### config.mk
export PLATFORM = ihp-sg13g2
export DESIGN_NAME = regfile_wb_queue_flat
export DESIGN_NICKNAME = d
export VERILOG_FILES = /design/src/rtl/regfile_wb_queue_pkg.sv /design/src/rtl/regfile_wb_queue_if.sv /design/src/rtl/regfile_wb_queue_wb_fifo.sv /design/src/rtl/regfile_wb_queue.sv /design/src/flat_wrapper.sv
export SDC_FILE = /design/constraint.sdc
export NUM_CORES = 1
export LEC_CHECK = 0
export ABC_AREA = 0
export BUFFER_PORTS_ARGS = -buffer_cell sg13g2_buf_2
export CAP_MARGIN = 0
export CORE_UTILIZATION = 30
export DETAILED_ROUTE_END_ITERATION = 8
export PLACE_DENSITY_LB_ADDON = 0.1
export REMOVE_ABC_BUFFERS = 1
export SYNTH_ARGS = -nofsm -noshare
export SYNTH_HDL_FRONTEND = slang
export SYNTH_HIERARCHICAL = 1
export SYNTH_SLANG_ARGS = --single-unit
### constraint.sdc
create_clock -name clk -period 2 [get_ports clk]
set_input_delay 0.2 -clock clk [delete_from_list [all_inputs] [get_ports clk]]
set_output_delay 0.2 -clock clk [all_outputs]
set_load 0.03 [all_outputs]
### src/rtl/regfile_wb_queue_pkg.sv
// Shared sizes and the queued write-back entry type for the register-file
// write-back queue.
package regfile_wb_pkg;
  localparam int unsigned AW    = 5;
  localparam int unsigned DW    = 32;
  localparam int unsigned DEPTH = 4;
  localparam int unsigned CNTW  = $clog2(DEPTH) + 1;
  localparam int unsigned NREG  = 2 ** AW;

  typedef struct packed {
    logic [AW-1:0] dr;
    logic [DW-1:0] data;
  } entry_t;
endpackage

### src/rtl/regfile_wb_queue_if.sv
// Producer handshakes, register-file write port and hazard outputs of the
// write-back queue, bundled for the top-level port list.
interface regfile_wb_queue_if;
  import regfile_wb_pkg::*;

  logic            a_valid;
  logic            a_ready;
  logic [AW-1:0]   a_dr;
  logic [DW-1:0]   a_data;
  logic            b_valid;
  logic            b_ready;
  logic [AW-1:0]   b_dr;
  logic [DW-1:0]   b_data;
  logic            hold;
  logic            write;
  logic [AW-1:0]   dr;
  logic [DW-1:0]   wrData;
  logic [NREG-1:0] pending;
  logic [CNTW-1:0] count;

  modport master (
    output a_valid, a_dr, a_data, b_valid, b_dr, b_data, hold,
    input  a_ready, b_ready, write, dr, wrData, pending, count
  );

  modport slave (
    input  a_valid, a_dr, a_data, b_valid, b_dr, b_data, hold,
    output a_ready, b_ready, write, dr, wrData, pending, count
  );
endinterface

### src/rtl/regfile_wb_queue_wb_fifo.sv
// Synchronous FIFO of write-back entries; exposes per-slot valid bits and
// destinations so the top can build the pending-register vector.
module wb_fifo
  import regfile_wb_pkg::*;
(
  input  logic                       clk,
  input  logic                       reset,
  input  logic                       push,
  input  logic                       pop,
  input  entry_t                     din,
  output entry_t                     head,
  output logic [CNTW-1:0]            count,
  output logic [DEPTH-1:0]           vld,
  output logic [DEPTH-1:0][AW-1:0]   ent_dr
);
  localparam int unsigned PW = $clog2(DEPTH);

  entry_t          mem [DEPTH];
  logic [PW-1:0]   wptr;
  logic [PW-1:0]   rptr;
  logic [CNTW-1:0] cnt;
  logic            do_pop;
  logic            do_push;

  // A full FIFO may still accept when the head leaves on the same edge.
  assign do_pop  = pop && (cnt != '0);
  assign do_push = push && ((cnt != CNTW'(DEPTH)) || do_pop);

  always_ff @(posedge clk) begin
    if (!reset) begin
      wptr <= '0;
      rptr <= '0;
      cnt  <= '0;
      vld  <= '0;
    end else begin
      if (do_pop) begin
        rptr      <= rptr + PW'(1);
        vld[rptr] <= 1'b0;
      end
      if (do_push) begin
        wptr      <= wptr + PW'(1);
        vld[wptr] <= 1'b1;
      end
      case ({do_push, do_pop})
        2'b10:   cnt <= cnt + CNTW'(1);
        2'b01:   cnt <= cnt - CNTW'(1);
        default: cnt <= cnt;
      endcase
    end
  end

  always_ff @(posedge clk) begin
    if (do_push) mem[wptr] <= din;
  end

  always_comb begin
    for (int i = 0; i < DEPTH; i++) ent_dr[i] = mem[i].dr;
  end

  assign head  = mem[rptr];
  assign count = cnt;
endmodule

### src/rtl/regfile_wb_queue.sv
// Write-back queue in front of the register-file write port: round-robin
// arbitration of ALU (A) and load (B) results, FIFO, output register, hazards.
module regfile_wb_queue
  import regfile_wb_pkg::*;
(
  input  logic               clk,
  input  logic               reset,
  regfile_wb_queue_if.slave  bus
);
  logic [CNTW-1:0]          count;
  logic [DEPTH-1:0]         vld;
  logic [DEPTH-1:0][AW-1:0] ent_dr;
  entry_t                   head;
  entry_t                   din;
  logic                     pop;
  logic                     space;
  logic                     a_rdy;
  logic                     b_rdy;
  logic                     a_fire;
  logic                     b_fire;
  logic                     last_b;
  logic                     write_p1;
  logic [AW-1:0]            dr_p1;
  logic [DW-1:0]            data_p1;
  logic [NREG-1:0]          pending;

  assign pop   = (count != '0) && !bus.hold;
  assign space = (count < CNTW'(DEPTH)) || pop;

  // Ready depends only on the other source's valid, never on own dr/data.
  assign a_rdy  = reset && space && (!bus.b_valid || last_b);
  assign b_rdy  = reset && space && (!bus.a_valid || !last_b);
  assign a_fire = bus.a_valid && a_rdy;
  assign b_fire = bus.b_valid && b_rdy;
  assign din    = a_fire ? entry_t'{dr: bus.a_dr, data: bus.a_data}
                         : entry_t'{dr: bus.b_dr, data: bus.b_data};

  always_ff @(posedge clk) begin
    if (!reset)      last_b <= 1'b1;
    else if (a_fire) last_b <= 1'b0;
    else if (b_fire) last_b <= 1'b1;
  end

  wb_fifo u_fifo (
    .clk    (clk),
    .reset  (reset),
    .push   (a_fire || b_fire),
    .pop    (pop),
    .din    (din),
    .head   (head),
    .count  (count),
    .vld    (vld),
    .ent_dr (ent_dr)
  );

  // p1: register-file write port register
  always_ff @(posedge clk) begin
    if (!reset) begin
      write_p1 <= 1'b0;
      dr_p1    <= '0;
      data_p1  <= '0;
    end else begin
      write_p1 <= pop;
      if (pop) begin
        dr_p1   <= head.dr;
        data_p1 <= head.data;
      end
    end
  end

  always_comb begin
    pending = '0;
    for (int i = 0; i < DEPTH; i++) begin
      if (vld[i]) pending[ent_dr[i]] = 1'b1;
    end
    if (write_p1) pending[dr_p1] = 1'b1;
  end

  assign bus.a_ready = a_rdy;
  assign bus.b_ready = b_rdy;
  assign bus.write   = write_p1;
  assign bus.dr      = dr_p1;
  assign bus.wrData  = data_p1;
  assign bus.pending = pending;
  assign bus.count   = count;
endmodule

### src/flat_wrapper.sv
// flat-port wrapper written by rule: the top's interface ports become plain ports
module regfile_wb_queue_flat import regfile_wb_pkg::*;
  (clk, reset, bus_a_valid, bus_a_dr, bus_a_data, bus_b_valid, bus_b_dr, bus_b_data, bus_hold, bus_a_ready, bus_b_ready, bus_write, bus_dr, bus_wrData, bus_pending, bus_count);
  regfile_wb_queue_if bus_i ();
  input  logic clk;
  input  logic reset;
  input wire logic [$bits(bus_i.a_valid)-1:0] bus_a_valid;
  input wire logic [$bits(bus_i.a_dr)-1:0] bus_a_dr;
  input wire logic [$bits(bus_i.a_data)-1:0] bus_a_data;
  input wire logic [$bits(bus_i.b_valid)-1:0] bus_b_valid;
  input wire logic [$bits(bus_i.b_dr)-1:0] bus_b_dr;
  input wire logic [$bits(bus_i.b_data)-1:0] bus_b_data;
  input wire logic [$bits(bus_i.hold)-1:0] bus_hold;
  output wire logic [$bits(bus_i.a_ready)-1:0] bus_a_ready;
  output wire logic [$bits(bus_i.b_ready)-1:0] bus_b_ready;
  output wire logic [$bits(bus_i.write)-1:0] bus_write;
  output wire logic [$bits(bus_i.dr)-1:0] bus_dr;
  output wire logic [$bits(bus_i.wrData)-1:0] bus_wrData;
  output wire logic [$bits(bus_i.pending)-1:0] bus_pending;
  output wire logic [$bits(bus_i.count)-1:0] bus_count;
  assign bus_i.a_valid = bus_a_valid;
  assign bus_i.a_dr = bus_a_dr;
  assign bus_i.a_data = bus_a_data;
  assign bus_i.b_valid = bus_b_valid;
  assign bus_i.b_dr = bus_b_dr;
  assign bus_i.b_data = bus_b_data;
  assign bus_i.hold = bus_hold;
  assign bus_a_ready = bus_i.a_ready;
  assign bus_b_ready = bus_i.b_ready;
  assign bus_write = bus_i.write;
  assign bus_dr = bus_i.dr;
  assign bus_wrData = bus_i.wrData;
  assign bus_pending = bus_i.pending;
  assign bus_count = bus_i.count;
  regfile_wb_queue u_core (.clk(clk), .reset(reset), .bus(bus_i));
endmodule
### After elaboration in Yosys (flattened, before gate mapping)

Memory sizes are Yosys's and may differ from the RTL's. A register that Yosys moved wholly into a read port is not among the register bits.
Index checks and enable logic that the tools add are counted.

* register bits: 13
* memories kept: 1
* bits in writable memories: 148
* logic and storage cells: 92
* output and inout port bits: 75

Memory list
* u_core.u_fifo.mem: words 4, width 37, read ports 5, clocked after memory_dff 1, write ports 1, line regfile_wb_queue_wb_fifo.sv:18 `entry_t mem [DEPTH];`

* add/subtract/negate cells: 4
* $lt $le $gt $ge: 15
* mux-type cells: 28
* reduce and logical (&&, ||, !) cells: 28
* equal/unequal tests: 3
* bitwise logic cells: 7

Operators with widths (count)
* 32-bit 2-to-1 mux: 5
* 32-bit OR: 4
* 37-bit 2-to-1 mux: 1
* 5-bit by 6-bit < comparator with 1-bit output, second input constant: 5
* 1-bit demux with 5-bit select: 5
* 5-bit by 1-bit >= comparator with 1-bit output, second input constant: 5
* 1-bit logical AND: 15
* 4-bit 2-to-1 mux: 3
* 1-bit 2-to-1 mux: 11
* 2-bit by 3-bit < comparator with 1-bit output, second input constant: 2
* 3-bit one-hot mux with 2 select lines: 1
* 1-bit zero test: 5
* 1-bit logical OR: 5
* 2-bit by 1-bit adder with 2-bit output, second input constant: 2
* 4-bit bitwise AND: 1
* 1-bit demux with 2-bit select: 2
* 2-bit by 1-bit >= comparator with 1-bit output, second input constant: 2
* 4-bit NOT: 1
* 4-bit OR: 1
* 2-bit nonzero test: 2
* 3-bit by 1-bit adder with 3-bit output, second input constant: 1
* 3-bit < comparator, second input constant: 1
* 3-bit inequality test, second input constant: 1
* 3-bit nonzero test: 1
* 3 further kinds: 3

### Depth between registers and ports, before layout

Gate-level depths: netlist (run 1).

* word-level depth: 13
* mapped depth: 11

### Hierarchy

Netlist (run 1), hierarchy kept.

Modules (own cells, without submodules)
* wb_fifo: area each 13149.0 sq um, times used 1, cells an instance 462
* regfile_wb_queue: area each 6017.8 sq um, times used 1, cells an instance 406

### Worst setup path after synthesis (run 1)

OpenSTA, ideal clock, no wires.

* path type: flip-flop to flip-flop
* start: reg u_core.u_fifo.cnt[2] (netlist: u_core/u_fifo/count[2])
* end: mem u_core/u_fifo/mem[0][27] in the netlist's numbering
* arrival time: 1419 ps
* buffers on the path: 5
* stages on the path, launching flop included: 12
* setup time: 122 ps
* clock period less this slack: 1541 ps
* slack: 459 ps
* path through: dfrbpq_1 -> nor3_2 -> nor2_2 -> buf_8 -> buf_8 -> buf_4 -> nor2b_2 -> a21o_1 -> nor3_2 -> buf_8 -> buf_8 -> mux2_1

* word-level cells in the longest chain between the ends: 10
* elaborated cells between the ends (all ways): 17
* those cells by class: order compare (1); eq/ne (1); mux (3); reduce/logical (12)

Ends and longest elaborated chain
* start, declared: line regfile_wb_queue_wb_fifo.sv:21 `logic [CNTW-1:0] cnt;`
* start signal, assigned: line regfile_wb_queue_wb_fifo.sv:45 `2'b10: cnt <= cnt + CNTW'(1);`
* start signal, assigned: line regfile_wb_queue_wb_fifo.sv:46 `2'b01: cnt <= cnt - CNTW'(1);`
* start signal, assigned: line regfile_wb_queue_wb_fifo.sv:47 `default: cnt <= cnt;`
* 3-bit nonzero test (*): line regfile_wb_queue.sv:27 `assign pop = (count != '0) && !bus.hold;`
* 1-bit logical AND (*): line regfile_wb_queue.sv:27
* named net u_core.pop: line regfile_wb_queue.sv:15 `logic pop;`
* 1-bit logical OR: line regfile_wb_queue.sv:28 `assign space = (count < CNTW'(DEPTH)) || pop;`
* 1-bit logical AND: line regfile_wb_queue.sv:31, regfile_wb_queue.sv:32
* 1-bit logical AND, on equally long branches: line regfile_wb_queue.sv:31, regfile_wb_queue.sv:32
* 1-bit logical AND, on equally long branches: line regfile_wb_queue.sv:33, regfile_wb_queue.sv:34
* 1-bit logical OR: line regfile_wb_queue.sv:47 `.push (a_fire || b_fire),`
* 1-bit logical AND: line regfile_wb_queue_wb_fifo.sv:27 `assign do_push = push && ((cnt != CNTW'(DEPTH)) || do_pop);`
* 1-bit 2-to-1 mux: line regfile_wb_queue_wb_fifo.sv:53 `if (do_push) mem[wptr] <= din;`
* 1-bit 2-to-1 mux (implied by the code): line regfile_wb_queue_wb_fifo.sv:53
* end, declared: line regfile_wb_queue_wb_fifo.sv:18

The timed path passes the listed nets; every way through them passes the cells marked *.

==> results of run 1 <==
==> state kept, by name, indices dropped and copies added, names as in the netlist, named ones only <==
register,flops
u_core/bus.dr,5
u_core/bus.wrData,32
u_core/bus.write,1
u_core/last_b,1
u_core/u_fifo/count,3
u_core/u_fifo/mem,148
u_core/u_fifo/rptr,2
u_core/u_fifo/vld,4
u_core/u_fifo/wptr,2
==> stage by stage <==
step	power (W)	area, um^2
2_1_floorplan	0.00821	19700
3_3_place_gp	0.00875	21600
3_5_place_dp	0.00875	21600
4_1_cts	0.0124	23100
5_1_grt	0.0128	23100
6_report	0.0123	23100
==> layout by cell type (no fill, tap or decap), drive strengths merged <==
master and count:
and3 2, xor2 4, a21oi 10, nand3b 5, a22oi 64, nand3 38
nor2b 14, or3 1, tiehi 200, a21o 3, inv 11, mux4 37
nor2 47, dfrbpq 200, buf 267, nand2 49, mux2 222, nand2b 20
nand4 3, o21ai 8, nor3 12, and2 44
==> logic make-up after synthesis <==
group                  count (synthesis)  share of synthesized area
flip-flops                           200                      0.511
other                                  2                   0.000757
AO/OA/AOI/OAI                         85                     0.0467
AND/OR/NAND/NOR                      235                      0.106
XOR/XNOR                               4                    0.00303
buffers and inverters                 83                     0.0489
multiplexers                         259                      0.284
==> routing by layer <==
metal | up-vias | wire length, um | GRT usage
Metal2 | 3239 | 21100 | 0.150
Metal4 | 2 | 628 | 0
Metal1 | 3913 | - | -
Metal5 | - | 6 | 0
Metal3 | 108 | 20000 | 0.116
==> critical path: cells and delay by family, from the launching register on <==
kind / cells / cell delay, ns
buf+inv: 1 / 0.13
simple gates: 3 / 0.61
flops: 1 / 0.21
compound gates: 1 / 0.15
==> how the worst min path moves through the flow <==
stage | end | cells after the start
finish | u_core/bus.wrData[13]$_SDFFE_PN0P_ | 2
global route | u_core/bus.wrData[29]$_SDFFE_PN0P_ | 2
CTS | u_core/bus.wrData[13]$_SDFFE_PN0P_ | 2
detailed placement | u_core/u_fifo/mem[0][5]$_DFFE_PP_ | 1
global placement | u_core/u_fifo/mem[0][8]$_DFFE_PP_ | 1
floorplan | u_core/last_b$_SDFFE_PN1P_ | 1
==> final cells by class <==
cell class,count,area share
Multi-Input combinational cell,583,0.364
Timing Repair Buffer,218,0.0825
Clock inverter,8,0.00188
Clock buffer,49,0.0650
Tie cell,200,0.0627
Sequential cell,200,0.423
Inverter,3,0.000706
==> power breakdown <==
part           switching [W]  internal (W)
clock network        0.00124       0.00239
logic               0.000684      0.000867
registers           0.000410       0.00671
total                0.00233       0.00997
==> flow_metrics.py, run 1 <==
metrics = {
    "worst_setup_path": {
        "max_stage_delay_ns": 0.36,
        "critPathMaxFanout": 4,
        "r2r-start": "u_core/u_fifo/count[2]$_SDFFE_PN0P_",
        "worstSetupStartpointType": "flip-flop",
        "cp.required_ns": 1.80,
        "crit_type": "flip-flop to output pin",
        "r2r_slack_ns": 0.35,
        "setup.worst_path.end": "bus_pending[20]",
        "crit_path_end_kind": "output pin",
        "crit_chain": "nand2_1, nor3_1, a22oi_1, nand3_1, buf_2",
        "cp_slowest_cell": "nor3_1",
        "startpoint": "u_core/u_fifo/mem[1][34]$_DFFE_PP_",
        "rr_worst_depth": 8,
        "critical_path_arrival_ns": 1.48,
        "worst_r2r_endpoint": "u_core/u_fifo/mem[3][25]$_DFFE_PP_",
    },
    "die": {
        "num_rows": 66,
        "nWellTaps": 0,
        "start_util": 0.304,
        "io_pins": 154,
        "die_h_um": 288,
        "dieArea_um2": 82800,
        "die_x_um": 288,
        "core_area_um2": 63000,
    },
    "hold_path": {
        "hp-start": "reset",
        "worstHoldPathType": "input pin to flip-flop",
    },
    "run_status": {
        "outcome": "finished with violations",
        "violations": "max-fanout violations",
    },
    "clocking": {
        "clk-insertion-delay-late_ns": 0.37,
        "cts_hold_buffers": 0,
        "cts_made_buffers": 49,
        "cts_tree": "done",
        "clk_pin_slew_ns": 0.03,
        "root_buffer": "buf_8",
        "cts_buffer_depth": 3,
        "cts-resized-gates": 0,
        "clock_sinks": 200,
        "h-tree-depth": 5,
        "post-cts-setup-buffer-count": 0,
    },
    "run": {
        "drv_cap": 0,
    },
    "synth": {
        "synth_area_per_cell_um2": 22.1,
        "syn_inst": 868,
        "yosysWarnings": 5,
        "ys_seq_area_frac": 0.511,
        "synth_cell_types": 30,
        "yosysTopAreaCell": "dfrbpq_1",
        "syn_area_um2": 19200,
        "yosysMostFrequentCell": "mux2_1",
        "ys_seq_elements": 200,
        "synth_flop_cell": "dfrbpq_1",
        "yosysTopAreaCellShare": 0.511,
        "synth_common_cells": "222 x mux2_1, 200 x dfrbpq_1, 64 x a22oi_1",
        "netlist_top_cells_area": "dfrbpq_1 51%, mux2_1 21%, mux4_1 7.4%",
    },
    "timing": {
        "holdWs_ns": 0.0352,
        "setup_ws_ns": 0.319,
        "max_freq_mhz": 595,
        "maxSlewViolCount": 0,
        "rsz0062_at_grt": "no",
        "clock_skew_ns": 0.00611,
        "finalSetupTns_ns": 0,
        "worst_slew_pin_slew_ns": 0.502,
        "fin_crit_ns": 1.68,
        "drv_fanout": 1,
        "setup_violations": 0,
        "slew_headroom": 0.800,
        "finalHoldViolCount": 0,
        "min_period_over_period": 0.840,
    },
    "power_and_ir_drop": {
        "ir_drop_v": 0.00925,
        "p_leak_nw": 2620,
        "power_density_nw_per_um2": 531,
    },
    "cells_and_area": {
        "num-fill-cells": 3959,
        "final_util": 0.367,
        "regArea_um2": 9800,
        "layout-drive-gt1-share": 0.178,
        "area_growth_pct": 20.7,
        "nets": 1334,
        "layout.cells.non_filler": 1261,
        "multi_input_area_um2": 8420,
        "n_antenna_cell": 0,
    },
    "global_routing": {
        "grt.overflow.total": 0,
        "grt_max_degree": 17,
        "grt_pass1_wl_um": 61000,
        "antenna_found_initial": 1,
        "grt_pass1_vias": 8051,
        "grt_use_total": 0.0659,
    },
    "routing": {
        "drcViolationCount": 0,
        "first_iter_violations": 338,
        "wl_per_cell_um": 33.1,
        "vias": 7262,
        "first_pass_iters": 5,
        "ant_nets": 0,
        "wl_um": 41800,
        "via_per_inst": 5.76,
    },
    "placement": {
        "routabilityCongestion": 0.515,
        "post-place-ws_ns": 0.234,
        "place_inst": 1204,
        "portBuffers": 153,
        "hpwlAfterDp_um": 32400,
    },
}
No activity file was read; power rests on OpenSTA's default activity.
==> run 2: changes to the inputs <==
Settings changed: ABC_AREA 0 to 1.
Clock period 2 ns to 1.4 ns, I/O delays scaled along.
==> flow_metrics.py, run 2 <==
metrics = {
    "run_status": {
        "outcome": "finished with violations",
        "violations": "max-fanout violations",
    },
    "routing": {
        "ant_nets": 0,
        "first_iter_violations": 479,
        "vias": 11300,
        "wl_per_cell_um": 24.4,
        "via_per_inst": 5.31,
        "drcViolationCount": 0,
        "first_pass_iters": 4,
        "wl_um": 52100,
    },
    "worst_setup_path": {
        "critical_path_arrival_ns": 1.26,
        "cp.required_ns": 1.26,
        "cp_slowest_cell": "dfrbpq_2",
        "crit_type": "flip-flop to output pin",
        "path_delay_family": "buffers and inverters",
        "crit_chain": "buf_2, nand3_1, buf_1, nor2_2, nor2_2, nand3_1, buf_2",
        "max_stage_delay_ns": 0.20,
        "crit_path_end_kind": "output pin",
        "critPathMaxFanout": 3,
        "critPathBufInv": 3,
        "worstSetupStartpointType": "flip-flop",
    },
    "power_and_ir_drop": {
        "power_density_nw_per_um2": 736,
        "p_leak_nw": 2670,
        "ir_drop_v": 0.0162,
        "power.internal_w": 0.0158,
        "p_sw_w": 0.00530,
        "seqPwrFrac": 0.519,
        "power_frac_clock": 0.248,
        "finalPower_w": 0.0211,
        "power_frac_comb": 0.233,
        "swShare": 0.251,
    },
    "synth": {
        "syn_area_um2": 21000,
        "netlist_top_cells_area": "dfrbpq_1 47%, nand2_1 15%, o21ai_1 8.3%",
        "synth_common_cells": "434 x nand2_1, 214 x nor2_1, 200 x dfrbpq_1",
        "synth_cell_types": 24,
        "yosysMostFrequentCell": "nand2_1",
        "synth_area_per_cell_um2": 13.4,
        "yosysWarnings": 5,
        "yosysTopAreaCell": "dfrbpq_1",
        "ys_seq_elements": 200,
        "yosysTopAreaCellShare": 0.467,
        "syn_inst": 1571,
        "ys_seq_area_frac": 0.467,
        "synth_flop_cell": "dfrbpq_1",
    },
    "placement": {
        "place_area_um2": 24100,
        "portBuffers": 153,
        "routabilityCongestion": 0.505,
        "hpwlAfterDp_um": 40500,
    },
    "global_routing": {
        "grt_pass1_vias": 11300,
        "grt_max_degree": 17,
        "grt_pass1_wl_um": 77800,
        "grt.overflow.total": 0,
        "grt_use_total": 0.0745,
        "antenna_found_initial": 0,
    },
    "clocking": {
        "clk-insertion-delay-late_ns": 0.38,
        "root_buffer": "buf_8",
        "h-tree-depth": 5,
        "cts_hold_buffers": 0,
        "cts_buffer_depth": 3,
        "clock_sinks": 200,
        "cts_made_buffers": 49,
        "cts_tree": "done",
        "clk_pin_slew_ns": 0.03,
    },
    "die": {
        "die_h_um": 299,
        "dieArea_um2": 89700,
        "num_rows": 69,
        "nWellTaps": 0,
        "io_pins": 154,
        "start_util": 0.305,
        "die_x_um": 299,
        "core_area_um2": 68900,
    },
    "cells_and_area": {
        "final_cell_mix": "377 x nand2_1, 200 x tiehi, 193 x o21ai_1",
        "area_growth_pct": 36.9,
        "regMostFlops": "u_core/u_fifo/mem",
        "layout_commonest_cell": "nand2_1",
        "n_antenna_cell": 0,
        "final_util": 0.417,
        "design_area_um2": 28700,
        "nets": 2207,
        "num-fill-cells": 4398,
        "layout-drive-gt1-share": 0.260,
        "largest_reg_flops": 148,
    },
    "timing": {
        "clock_skew_ns": 0.00693,
        "rsz0062_at_grt": "yes",
        "finalHoldViolCount": 0,
        "max_freq_mhz": 716,
        "holdWs_ns": 0.0361,
        "maxSlewViolCount": 0,
        "drv_fanout": 1,
        "slew_headroom": 0.880,
        "worst_slew_pin_slew_ns": 0.300,
        "fin_crit_ns": 1.40,
        "min_period_over_period": 0.998,
        "setup_violations": 0,
    },
    "hold_path": {
        "worstHoldPathType": "input pin to flip-flop",
    },
    "run": {
        "drv_cap": 0,
    },
}
[run 2: area by class of cell]
type / count / area [um^2] / area share
clock buffers: 49 / 1500 / 0.0524
tie cells: 200 / 1450 / 0.0505
flip-flops and latches: 200 / 9850 / 0.343
multi-input cells: 1120 / 9720 / 0.338
repair buffers: 427 / 5370 / 0.187
clock inverters: 8 / 43.5 / 0.00152
inverters: 130 / 780 / 0.0272
[run 2: per-stage QoR]
| step | TNS (ns) | worst slack (ns) | std cells |
|---|---|---|---|
| 6_report | 0 | 0.00241 | 2134 |
| 3_3_place_gp | -0.292 | -0.0294 | 1974 |
| 3_5_place_dp | -0.980 | -0.0387 | 1974 |
| 4_1_cts | -0.0305 | -0.00879 | 2080 |
| 2_1_floorplan | -264.60 | -1.93 | 1650 |
| 5_1_grt | -4.43 | -0.100 | 2134 |
[run 2: cell families after synthesis]
group | Yosys count | share of synthesized area
simple gates | 798 | 0.291
compound gates | 321 | 0.143
buf+inv | 249 | 0.0975
flops | 200 | 0.467
other cells | 2 | 0.000692
xor+xnor | 1 | 0.000692
[run 2: power by group through the flow]
| stage | logic (W) | registers (W) | clock network [W] |
|---|---|---|---|
| 4_1_cts | 0.00429 | 0.0110 | 0.00532 |
| 2_1_floorplan | 0.00223 | 0.0111 | 0 |
| 3_5_place_dp | 0.00384 | 0.0110 | 0 |
| 6_report | 0.00493 | 0.0110 | 0.00524 |
| 5_1_grt | 0.00548 | 0.0111 | 0.00559 |
| 3_3_place_gp | 0.00380 | 0.0110 | 0 |
[run 2: path summary, 6_finish.rpt]
check / cells past startpoint / endpoint / slack, ns / from
max: 7 / bus_pending[31] / 0.002 / u_core/u_fifo/mem[0][34]$_DFFE_PP_
min: 4 / u_core/last_b$_SDFFE_PN1P_ / 0.04 / bus_b_valid
max reg2reg: 12 / u_core/u_fifo/mem[0][33]$_DFFE_PP_ / 0.01 / u_core/u_fifo/count[2]$_SDFFE_PN0P_
min reg2reg: 2 / u_core/u_fifo/mem[0][18]$_DFFE_PP_ / 0.28 / u_core/u_fifo/mem[0][18]$_DFFE_PP_
[run 2: tightest hold or removal path, stage by stage]
cell and delay (ns):
buf_2 0.07, o21ai_1 0.08, o21ai_1 0.05, nand2_1 0.04
[run 2: repair_timing]
| action | CTS | global route |
|---|---|---|
| endpoints found under the setup margin | 33 | 192 |
| pin swaps | 45 | 73 |
| gates resized for setup | 116 | 249 |
| setup buffers | 54 | 55 |
[run 2: layer usage]
layer,GRT usage,vias to the layer above,routed length (um)
Metal1,-,6064,-
Metal2,0.184,5121,28400
Metal3,0.120,146,22600
Metal4,0,0,1010
Metal5,0,-,0
